===== src/rtl/alu_opa_sequencer.sv =====
// alu_opa_sequencer
// Control FSM that schedules the single shared ALU for one issued instruction.
// Single-slot instructions finish in EXEC. JAL/JALR use LINK then TARGET.
// Branches use CMP, then TARGET only when the branch is taken.
// All outputs are decoded from the registered state and the latched opcode.
// The only exception is CMP, whose completion depends on br_taken.
module alu_opa_sequencer #(
   parameter int   OPC_W   = 7,
   parameter logic SEL_RS1 = 1'b0,
   parameter logic SEL_PC  = 1'b1
) (
   input  logic             clk,
   input  logic             rst_n,
   input  logic             issue_valid,
   output logic             issue_ready,
   input  logic [OPC_W-1:0] opcode,
   input  logic             br_taken,
   input  logic             hold,
   output logic             mrs1andpc_ctr,
   output logic [1:0]       opb_sel,
   output logic [1:0]       alu_op_sel,
   output logic             imm_bypass,
   output logic             rd_we,
   output logic             pc_we,
   output logic             jalr_lsb_clr,
   output logic             mem_req,
   output logic             pc_inc,
   output logic             done,
   output logic             illegal,
   output logic [2:0]       state_o
);

   // RV32I major opcodes handled by this sequencer
   localparam logic [OPC_W-1:0] OPC_OP     = OPC_W'(7'b0110011);
   localparam logic [OPC_W-1:0] OPC_OP_IMM = OPC_W'(7'b0010011);
   localparam logic [OPC_W-1:0] OPC_LUI    = OPC_W'(7'b0110111);
   localparam logic [OPC_W-1:0] OPC_AUIPC  = OPC_W'(7'b0010111);
   localparam logic [OPC_W-1:0] OPC_LOAD   = OPC_W'(7'b0000011);
   localparam logic [OPC_W-1:0] OPC_STORE  = OPC_W'(7'b0100011);
   localparam logic [OPC_W-1:0] OPC_JAL    = OPC_W'(7'b1101111);
   localparam logic [OPC_W-1:0] OPC_JALR   = OPC_W'(7'b1100111);
   localparam logic [OPC_W-1:0] OPC_BRANCH = OPC_W'(7'b1100011);

   // Operand-B select encodings
   localparam logic [1:0] OPB_RS2  = 2'b00;
   localparam logic [1:0] OPB_IMM  = 2'b01;
   localparam logic [1:0] OPB_CST4 = 2'b10;

   // ALU operation class encodings
   localparam logic [1:0] ALU_ADD   = 2'b00;
   localparam logic [1:0] ALU_SUB   = 2'b01;
   localparam logic [1:0] ALU_FUNCT = 2'b10;

   typedef enum logic [2:0] {
      S_IDLE   = 3'd0,
      S_EXEC   = 3'd1,
      S_LINK   = 3'd2,
      S_CMP    = 3'd3,
      S_TARGET = 3'd4,
      S_ILL    = 3'd5
   } state_t;

   state_t           state_q;
   state_t           state_d;
   logic [OPC_W-1:0] opcode_q;
   logic             accept;

   // Strobes before hold/reset gating; the selects are never gated.
   logic rd_we_raw;
   logic pc_we_raw;
   logic mem_req_raw;
   logic pc_inc_raw;
   logic done_raw;
   logic illegal_raw;
   logic strobe_en;

   // First state after accepting an instruction with the given opcode.
   function automatic state_t first_state(input logic [OPC_W-1:0] opc);
      state_t s;
      unique case (opc)
         OPC_OP, OPC_OP_IMM, OPC_LUI, OPC_AUIPC, OPC_LOAD, OPC_STORE: s = S_EXEC;
         OPC_JAL, OPC_JALR:                                           s = S_LINK;
         OPC_BRANCH:                                                  s = S_CMP;
         default:                                                     s = S_ILL;
      endcase
      return s;
   endfunction

   assign issue_ready = (state_q == S_IDLE);
   assign accept      = issue_valid && issue_ready;
   assign state_o     = state_q;

   // State register and opcode latch; the opcode is captured only on accept.
   always_ff @(posedge clk) begin
      if (!rst_n) begin
         state_q  <= S_IDLE;
         opcode_q <= '0;
      end else begin
         state_q <= state_d;
         if (accept) begin
            opcode_q <= opcode;
         end
      end
   end

   // Next-state logic; hold freezes every non-IDLE state, and IDLE ignores hold.
   always_comb begin
      state_d = state_q;
      unique case (state_q)
         S_IDLE: begin
            if (issue_valid) begin
               state_d = first_state(opcode);
            end
         end
         S_EXEC: begin
            if (!hold) state_d = S_IDLE;
         end
         S_LINK: begin
            if (!hold) state_d = S_TARGET;
         end
         S_CMP: begin
            if (!hold) state_d = br_taken ? S_TARGET : S_IDLE;
         end
         S_TARGET: begin
            if (!hold) state_d = S_IDLE;
         end
         S_ILL: begin
            if (!hold) state_d = S_IDLE;
         end
         default: state_d = S_IDLE;
      endcase
   end

   // Datapath control decode from the registered state and the latched opcode.
   always_comb begin
      mrs1andpc_ctr = SEL_RS1;
      opb_sel       = OPB_RS2;
      alu_op_sel    = ALU_ADD;
      imm_bypass    = 1'b0;
      jalr_lsb_clr  = 1'b0;
      rd_we_raw     = 1'b0;
      pc_we_raw     = 1'b0;
      mem_req_raw   = 1'b0;
      pc_inc_raw    = 1'b0;
      done_raw      = 1'b0;
      illegal_raw   = 1'b0;
      unique case (state_q)
         S_EXEC: begin
            done_raw   = 1'b1;
            pc_inc_raw = 1'b1;
            unique case (opcode_q)
               OPC_OP: begin
                  mrs1andpc_ctr = SEL_RS1;
                  opb_sel       = OPB_RS2;
                  alu_op_sel    = ALU_FUNCT;
                  rd_we_raw     = 1'b1;
               end
               OPC_OP_IMM: begin
                  mrs1andpc_ctr = SEL_RS1;
                  opb_sel       = OPB_IMM;
                  alu_op_sel    = ALU_FUNCT;
                  rd_we_raw     = 1'b1;
               end
               OPC_AUIPC: begin
                  mrs1andpc_ctr = SEL_PC;
                  opb_sel       = OPB_IMM;
                  alu_op_sel    = ALU_ADD;
                  rd_we_raw     = 1'b1;
               end
               OPC_LUI: begin
                  imm_bypass = 1'b1;
                  rd_we_raw  = 1'b1;
               end
               OPC_LOAD, OPC_STORE: begin
                  mrs1andpc_ctr = SEL_RS1;
                  opb_sel       = OPB_IMM;
                  alu_op_sel    = ALU_ADD;
                  mem_req_raw   = 1'b1;
               end
               default: begin
               end
            endcase
         end
         S_LINK: begin
            // Link value rd = pc + 4 computed on the shared ALU.
            mrs1andpc_ctr = SEL_PC;
            opb_sel       = OPB_CST4;
            alu_op_sel    = ALU_ADD;
            rd_we_raw     = 1'b1;
         end
         S_CMP: begin
            mrs1andpc_ctr = SEL_RS1;
            opb_sel       = OPB_RS2;
            alu_op_sel    = ALU_SUB;
            if (!br_taken) begin
               done_raw   = 1'b1;
               pc_inc_raw = 1'b1;
            end
         end
         S_TARGET: begin
            opb_sel    = OPB_IMM;
            alu_op_sel = ALU_ADD;
            done_raw   = 1'b1;
            pc_we_raw  = 1'b1;
            if (opcode_q == OPC_JALR) begin
               mrs1andpc_ctr = SEL_RS1;
               jalr_lsb_clr  = 1'b1;
            end else begin
               mrs1andpc_ctr = SEL_PC;
            end
         end
         S_ILL: begin
            illegal_raw = 1'b1;
            done_raw    = 1'b1;
         end
         default: begin
         end
      endcase
   end

   // Strobes are suppressed while stalled and during the reset cycle, so a
   // stalled slot fires exactly once and an aborted instruction commits nothing.
   assign strobe_en = rst_n && !hold;
   assign rd_we     = rd_we_raw   && strobe_en;
   assign pc_we     = pc_we_raw   && strobe_en;
   assign mem_req   = mem_req_raw && strobe_en;
   assign pc_inc    = pc_inc_raw  && strobe_en;
   assign done      = done_raw    && strobe_en;
   assign illegal   = illegal_raw && strobe_en;

endmodule

===== config.mk =====
export PLATFORM = ihp-sg13g2
export DESIGN_NAME = alu_opa_sequencer
export DESIGN_NICKNAME = d
export VERILOG_FILES = /design/src/rtl/alu_opa_sequencer.sv
export SDC_FILE = /design/constraint.sdc
export NUM_CORES = 1
export LEC_CHECK = 0
export BUFFER_PORTS_ARGS = -buffer_cell sg13g2_buf_4
export CAP_MARGIN = 5
export CORE_AREA = 17 17 80 83
export CTS_CLUSTER_SIZE = 5
export DETAILED_ROUTE_END_ITERATION = 16
export DIE_AREA = 0 0 97 100
export PLACE_DENSITY = 0.58
export SYNTH_ARGS = -nofsm -noshare
export SYNTH_HDL_FRONTEND = slang
export SYNTH_SLANG_ARGS = --single-unit

===== constraint.sdc =====
create_clock -name clk -period 1.65 [get_ports clk]
set_clock_uncertainty 0.05 [all_clocks]
set_input_delay 0.2475 -clock clk [delete_from_list [all_inputs] [get_ports clk]]
set_output_delay 0.2475 -clock clk [all_outputs]
set_load 0.005 [all_outputs]

Word level (Yosys, flattened, before mapping)
Cells that the tools add are included.
{ "totals": {"mem_bits_rw": 0, "rom_bits": 0, "latch_bits": 0, "in_bits": 12, "regBits": 10, "n_memories": 0} }
{ "op_classes": {"add_sub_neg": 0, "multipliers": 0, "shifts": 0, "div_mod_pow": 0, "order_cmp": 0, "bitwise_logic": 0, "n_reduce_logical": 18, "eq_ne": 25, "n_mux": 27} }
{ "op_table": {"columns": ["op", "count"], "rows": [
  ["$eq A7 B6 Y1 const B", 6],
  ["$eq A7 B5 Y1 const B", 4],
  ["$eq A7 B7 Y1 const B", 4],
  ["$mux W3", 5],
  ["$eq A7 B2 Y1 const B", 2],
  ["$mux W1", 13],
  ["$pmux W3 S4", 1],
  ["$pmux W3 S3", 1],
  ["$logic_and A1 B1 Y1", 8],
  ["$ne A2 B2 Y1 const B", 4],
  ["$reduce_or A4 Y1", 2],
  ["$eq A3 B2 Y1 const B", 2],
  ["$eq A3 B3 Y1 const B", 2],
  ["$pmux W1 S2", 3],
  ["$pmux W2 S3", 1],
  ["$reduce_or A2 Y1", 3],
  ["$reduce_or A6 Y1", 1],
  ["$pmux W2 S2", 1],
  ["$reduce_and A4 Y1", 1],
  ["$eq A3 B1 Y1 const B", 1],
  ["$logic_not A3 Y1", 1],
  ["$pmux W1 S3", 1],
  ["$reduce_or A3 Y1", 1],
  ["$mux W2", 1],
  ["$logic_not A1 Y1", 1]
]} }

Longest topological paths before layout
Gate-level depths: netlist of run 1.
{ "depth": {"depth_word": 5, "depth_mapped": 5, "ltp_nobuf": 4} }

Worst setup path before layout of run 1
Ideal clock, no wire load.
{ "synth_path": {"path_type": "register -> output", "startpoint": "register state_q[1], in the netlist state_o[1]", "endpoint": "output mrs1andpc_ctr", "arrival_time_ns": 0.715, "path_slack_ns": 0.637, "stages_incl_launch_ff": 5, "path_cell_list": "dfrbpq_1 buf_1 nor4_1 nand4_1 nand2b_1"} }
{ "synth_via": {"elab_chain_cells": 2, "elab_cells_between_ends": 4} }
{ "synth_lines": {"columns": ["element", "line", "source"], "rows": [
  ["from (decl)", "63", "state_t state_q;"],
  ["from (signal assigned)", "99", "state_q <= state_d;"],
  ["$eq A3 B3 Y1, or another cell as far along", "147", "unique case (state_q)"],
  ["$pmux W1 S3 (*)", "147", null],
  ["to (decl)", "19", "output logic mrs1andpc_ctr,"]
]} }
Every way passes the cells marked *; elsewhere a longest branch is shown, timed or not.

Worst setup path in the final report of run 1
{ "layout_path": {"startpoint": "register state_q[2], in the netlist state_o[2]", "endpoint": "output mrs1andpc_ctr"} }
Same word-level chain as after synthesis.

==> flow_summary.ini, run 1 <==
[outcome]
status = complete, no violations

[finish]
diodes = 0
final_common_cell = buf_4
finalNetCount = 147
mostFrequentLayoutCells = buf_4 (28), and2_1 (11), dfrbpq_1 (10), tiehi (10)
syn_to_final_growth_pct = 38.8
final_cell_count_no_fill = 133
drive_above_1_share_pct = 25.6

[drt]
wl_metal2_um = 1340
wl_metal3_um = 1390
detail_route.first_pass.iterations = 3
routed_wl_um = 2740
antenna_left = 0
drc_errors = 0
drtIter0Drc = 42
routed-wl-metal4_um = 0
wl_per_cell_um = 20.6
viasPerCell = 5.25
via_count = 698

[setup_path]
reg2reg_depth = 6
critPathMaxFanout = 6
worstSetupPathType = flip-flop to output port
cp-start-kind = flip-flop
arrival_ps = 1140
endpoint_kind = output port
cp.required_ps = 1350

[pwr]
p_seq_share_pct = 62.9
pwr-share-comb_pct = 22.1
swShare_pct = 19.8
power_leakage_nw = 133
ir_drop_mv = 3.35
finalPower_mw = 0.575
power_density_nw_per_um2 = 322
switchingPower_mw = 0.114
p_int_mw = 0.461
clockPowerShare_pct = 15.0

[sta]
fin_crit_sh_pct = 87.2
rsz0062_at_grt = false
finalHoldViolations = 0
slew_headroom_pct = 92.0
drv_fanout = 0
fmaxAchievable_mhz = 695
timing.hold.ws_ps = 203
fin_crit_ps = 1440
setup_tns_ps = 0
setup_violations = 0
max_slew.worst_pin.slew_ps = 201
maxSlewViolCount = 0

[clock_tree]
postCtsResizedCells = 0
path_clk_slew_ps = 60
cts_buffers = 3
cts_setup_buffers = 0
htreeDepth = 1
insertion_delay_ps = 160
clockRootBuffer = buf_2
cts_tree = built
clock_path_buffers = 2
cts_hold_buf = 0
cts_sinks = 10

[yosys]
ys_seq_elements = 10
syn_area_per_cell_um2 = 14.1
yosysSeqAreaShare_pct = 38.1
syn_inst = 91
synth_cell_type_count = 23
synth_area_um2 = 1290
synth_warnings = 1
ys.flop_type = dfrbpq_1

[placed_design]
place_congestion = 0.480
portBuffers = 28
dp_cells = 130
hpwl_um = 2330

[floorplanning]
dieWidth_um = 97
dieHeight_um = 100
fp.coreArea_um2 = 3770
nWellTaps = 0
rows = 16
start_util_pct = 34.1
io_pins = 29
die_area_um2 = 9700

[global_routing]
grt_max_degree = 9
grt_use_total_pct = 4.25
metal2_usage_pct = 10.0
grt.metal4_usage_pct = 0
grt-ovfl-total = 0
globalRoutemetal3Util_pct = 7.33
grt_pass1_vias = 727
grt_pass1_wl_um = 4360
antenna_found_initial = 0
top_usage_layer = Metal2

[hold_path]
holdCritPathClass = primary input to flip-flop
whs_path_depth = 2

[flow_run]
cap_violations = 0
cell usage after synthesis, types with 2 or more instances:
cell type	count	area, um^2
a21oi_1	3	27.2
and2_1	11	99.8
buf_1	2	14.5
dfrbpq_1	10	490
inv_1	6	32.7
mux2_1	7	127
nand2_1	6	43.5
nand2b_1	7	63.5
nand3_1	3	27.2
nand4_1	2	21.8
nor2_1	7	50.8
nor2b_1	5	45.4
nor3_1	4	36.3
nor4_1	3	32.7
o21ai_1	7	63.5
worst paths after layout:
check	startpoint	to	slack, ps
worst max-delay path	state_o[2]	mrs1andpc_ctr	210
worst min-delay path	rst_n	opcode_q[6]	200
worst min register to register	opcode_q[3]	opcode_q[3]	350
worst max register to register	state_o[0]	opcode_q[5]	450
critical path, cell delays in order, from the launching register on:
cell and delay (ps):
dfrbpq_1 210, buf_1 140, nor2b_1 180, nand2b_1 140, o21ai_1 120, nand2b_1 90
buf_4 90
layout make-up:
class | instances | area, um^2
inverter | 6 | 32.7
clock buffer | 3 | 27.2
sequential | 10 | 490
multi-input combinational | 71 | 719
fill | 239 | 1990
tie | 10 | 72.6
timing repair buffer | 33 | 445
flip-flops by register name, summed over array words and instances (netlist names):
register	count
opcode_q	7
state_o	3
routing by layer:
metal	up-vias	share of wire [%]
Metal3	0	51
Metal5	-	0
Metal2	308	49
Metal1	390	-
Metal4	0	0
logic make-up (layout without fill, tap and decap cells):
| group | Yosys count | in the layout | synth area share [%] |
|---|---|---|---|
| simple gates | 53 | 53 | 38.1 |
| buf+inv | 9 | 42 | 5.50 |
| mux | 7 | 7 | 9.87 |
| compound gates | 11 | 11 | 7.90 |
| other cells | 1 | 10 | 0.564 |
| flops | 10 | 10 | 38.1 |
power by group through the flow:
stage	combinational (mW)	clock (mW)	sequential, mW
detailed placement	0.128	0	0.367
global route	0.141	0.0984	0.363
CTS	0.129	0.0899	0.361
floorplan	0.0745	0	0.366
finish	0.127	0.0860	0.362
global placement	0.128	0	0.367
metrics by stage:
step | setup slack, ps | utilization, % | instance area [um^2]
final | 210 | 47.3 | 1790
after floorplan | 637 | - | 1350
after global routing | 104 | 47.3 | 1790
after CTS | 212 | 47.3 | 1790
after detailed placement | 408 | 46.6 | 1760
after global placement | 448 | 46.6 | 1760
Power figures use the tool's default switching activity.
==> run 2, diff against run 1 <==
Settings changed: BUFFER_PORTS_ARGS -buffer_cell sg13g2_buf_4 to -buffer_cell sg13g2_buf_2.
==> flow_summary.ini, run 2 (synthesis gave the netlist of run 1 again) <==
[outcome]
status = complete, no violations

[sta]
drv_fanout = 0
setup_violations = 0
fin_crit_ps = 1430
setup_slack_ps = 221
rsz0062_at_grt = false
setup_tns_ps = 0
max_slew.worst_pin.slew_ps = 212
slew_headroom_pct = 91.6
timing.hold.ws_ps = 208
finalHoldViolations = 0
fmaxAchievable_mhz = 700
maxSlewViolCount = 0
fin_crit_sh_pct = 86.6

[placed_design]
portBuffers = 28
pre_cts_slack_ps = 424
hpwl_um = 2280
place_congestion = 0.479

[setup_path]
path_buf_inv = 2
r2r-start = state_o[0]
cp_cell_sequence = buf_1 -> nor2b_1 -> nand2b_1 -> o21ai_1 -> nand2b_1 -> buf_2
crit_family = simple AND/OR/NAND/NOR gates
endpoint_kind = output port
cp.required_ps = 1350
cp.depth = 6
critPathMaxFanout = 6
cpMostUsedCell = nand2b_1
reg2reg_to = opcode_q[5]
reg2reg_depth = 6
arrival_ps = 1130
cp_slowest_cell = dfrbpq_1
slowest_delay_ps = 210
cp-start-kind = flip-flop
worstSetupPathType = flip-flop to output port
rrSetupSlack_ps = 450

[global_routing]
grt_pass1_wl_um = 4500
antenna_found_initial = 0
grt_pass1_vias = 749
grt_max_degree = 9
grt_use_total_pct = 4.36
grt-ovfl-total = 0

[clock_tree]
path_clk_slew_ps = 60
postCtsResizedCells = 0
insertion_delay_ps = 160
cts_hold_buf = 0
cts_tree = built
cts_buffers = 3
cts_setup_buffers = 0
htreeDepth = 1
clock_path_buffers = 2
cts_sinks = 10
clockRootBuffer = buf_2

[drt]
via_count = 694
viasPerCell = 5.22
wl_per_cell_um = 20.4
detail_route.first_pass.iterations = 4
drc_errors = 0
routed_wl_um = 2710
antenna_left = 0
drtIter0Drc = 52

[hold_path]
whs_path_depth = 2
worstHoldStart = rst_n
holdPathEnd = state_o[1]
holdCritPathClass = primary input to flip-flop

[floorplanning]
rows = 16
fp.coreArea_um2 = 3770
dieHeight_um = 100
die_area_um2 = 9700
dieWidth_um = 97
nWellTaps = 0
start_util_pct = 34.1
io_pins = 29

[finish]
final_util_pct = 43.2
mostFrequentLayoutCells = buf_2 (31), and2_1 (11), dfrbpq_1 (10), tiehi (10)
final_common_cell = buf_2
largest_register = opcode_q
drive_above_1_share_pct = 24.8
largest_reg_flops = 7
finalNetCount = 147
syn_to_final_growth_pct = 26.8
diodes = 0

[pwr]
power_density_nw_per_um2 = 343
power_leakage_nw = 136
ir_drop_mv = 2.33
finalPower_mw = 0.560

[flow_run]
cap_violations = 0
-- run 2: cell types whose count changed in the layout (fill, tap and decap cells not counted) --
cell,before,now
buf_2,4,31
buf_1,4,5
buf_4,28,0
-- run 2: routing by layer --
layer	wire [um]	GRT usage (%)	up-vias
Metal1	-	-	389
Metal2	1360	10.9	301
Metal3	1310	7.06	4
Metal4	40	0	0
Metal5	0	0	-
-- run 2: worst max path at each step --
| stage | to | start | slack (ps) |
|---|---|---|---|
| floorplan | mrs1andpc_ctr | state_o[1] | 640 |
| global placement | mrs1andpc_ctr | state_o[1] | 460 |
| detailed placement | mrs1andpc_ctr | state_o[2] | 420 |
| CTS | mrs1andpc_ctr | state_o[2] | 220 |
| global route | mrs1andpc_ctr | state_o[2] | 100 |
| finish | mrs1andpc_ctr | state_o[2] | 220 |
-- run 2: through the flow --
stage	instance area, um^2	std cells
2_1_floorplan	1350	100
3_3_place_gp	1600	130
3_5_place_dp	1600	130
4_1_cts	1630	133
5_1_grt	1630	133
6_report	1630	133
-- run 2: layout make-up --
cell class	instances	area, um^2
clock buffer	3	27.2
fill	258	2140
multi-input combinational	71	719
inverter	6	32.7
timing repair buffer	33	290
tie	10	72.6
sequential	10	490
-- run 2: worst register-to-register path, delay by kind of cell (launching register included) --
family | cells | stage delay [ps]
AND/OR/NAND/NOR | 3 | 370
buffers and inverters | 2 | 290
flip-flops | 1 | 210
multiplexers | 1 | 160
-- run 2: report_power, final --
group,switching (mW),internal [mW]
clock network,0.0497,0.0362
registers,0.0106,0.350
logic,0.0529,0.0600
==> run 3, diff against run 2 <==
Settings changed: CELL_PAD_IN_SITES_DETAIL_PLACEMENT set to 0, CELL_PAD_IN_SITES_GLOBAL_PLACEMENT set to 1, PLACE_DENSITY 0.58 to 0.73.
==> flow_summary.ini, run 3 (synthesis gave the netlist of run 1 again) <==
[outcome]
status = complete, no violations

[floorplanning]
die_area_um2 = 9700
dieWidth_um = 97
nWellTaps = 0
dieHeight_um = 100
fp.coreArea_um2 = 3770
rows = 16
io_pins = 29
start_util_pct = 34.1

[clock_tree]
cts_sinks = 10
cts_buffers = 3
path_clk_slew_ps = 60
cts_tree = built
postCtsResizedCells = 0
cts_setup_buffers = 0
clockRootBuffer = buf_2
clock_path_buffers = 2
insertion_delay_ps = 160
cts_hold_buf = 0
htreeDepth = 1

[drt]
wl_per_cell_um = 20.6
wl_metal3_um = 1270
antenna_left = 0
drc_errors = 0
drtIter0Drc = 24
viasPerCell = 5.05
via_count = 672
detail_route.first_pass.iterations = 4
routed-wl-metal4_um = 28
routed_wl_um = 2730
wl_metal2_um = 1440

[placed_design]
portBuffers = 28
hpwl_um = 2280
dpl_cell_area_um2 = 1600
place_congestion = 0.477

[finish]
syn_to_final_growth_pct = 26.8
largest_reg_flops = 7
nFillCells = 264
drive_above_1_share_pct = 24.8
finalNetCount = 147
final_common_cell = buf_2
fin_area_um2 = 1630
largest_register = opcode_q
diodes = 0
mostFrequentLayoutCells = buf_2 (31), and2_1 (11), dfrbpq_1 (10), tiehi (10)

[global_routing]
grt_pass1_vias = 733
grt_max_degree = 9
grt_use_total_pct = 4.27
grt_pass1_wl_um = 4440
grt-ovfl-total = 0
antenna_found_initial = 0

[sta]
finalHoldViolations = 0
maxSlewViolCount = 0
setup_violations = 0
fmaxAchievable_mhz = 703
slew_headroom_pct = 91.5
drv_fanout = 0
fin_crit_sh_pct = 86.3
rsz0062_at_grt = false
fin_crit_ps = 1420
setup_tns_ps = 0
max_slew.worst_pin.slew_ps = 212

[setup_path]
cp-start-kind = flip-flop
reg2reg_depth = 6
cp.required_ps = 1350
critPathLaunch = state_o[2]
worstSetupPathType = flip-flop to output port
arrival_ps = 1130
endpoint_kind = output port
critPathMaxFanout = 6
r2r-start = state_o[1]

[pwr]
power_leakage_nw = 135
power_density_nw_per_um2 = 343
ir_drop_mv = 4.24

[hold_path]
holdCritPathClass = primary input to flip-flop
worstHoldStart = rst_n
whs_path_depth = 2

[flow_run]
cap_violations = 0
run 3: where the power goes:
part	total (mW)	internal (mW)	switching [mW]
Sequential	0.361	0.350	0.0109
Clock	0.0865	0.0362	0.0502
Combinational	0.112	0.0600	0.0521
run 3: worst max-delay path, cell delays in order, from the launching register on:
cell and delay (ps):
dfrbpq_1 210, buf_1 140, nor2b_1 180, nand2b_1 150
o21ai_1 110, nand2b_1 80, buf_2 80
run 3: per-layer routing:
layer / vias to the layer above / share of wire, % / global-route usage (%)
Metal2: 275 / 53 / 11.0
Metal5: - / 0 / 0
Metal4: 0 / 1.0 / 0
Metal1: 389 / - / -
Metal3: 8 / 46 / 6.68
run 3: final cells by class:
| cell class | instances | area [um^2] | share of cell area, % |
|---|---|---|---|
| clock buffers | 3 | 27.2 | 1.67 |
| multi-input cells | 71 | 719 | 44.0 |
| repair buffers | 33 | 290 | 17.8 |
| flip-flops and latches | 10 | 490 | 30.0 |
| inverters | 6 | 32.7 | 2.00 |
| tie cells | 10 | 72.6 | 4.45 |
run 3: worst paths after layout:
kind / to / slack, ps
setup / recovery: mrs1andpc_ctr / 230
hold / removal: state_o[1] / 210
setup reg to reg: opcode_q[3] / 430
hold reg to reg: opcode_q[1] / 350
run 3: stage by stage:
stage	utilization, %	power, mW	hold slack (ps)	std cells	setup slack [ps]
4_1_cts	43.2	0.564	210	133	227
2_1_floorplan	-	0.441	315	100	637
3_5_place_dp	42.5	0.480	330	130	420
5_1_grt	43.2	0.592	200	133	71.2
3_3_place_gp	42.5	0.478	331	130	458
6_report	43.2	0.560	210	133	227
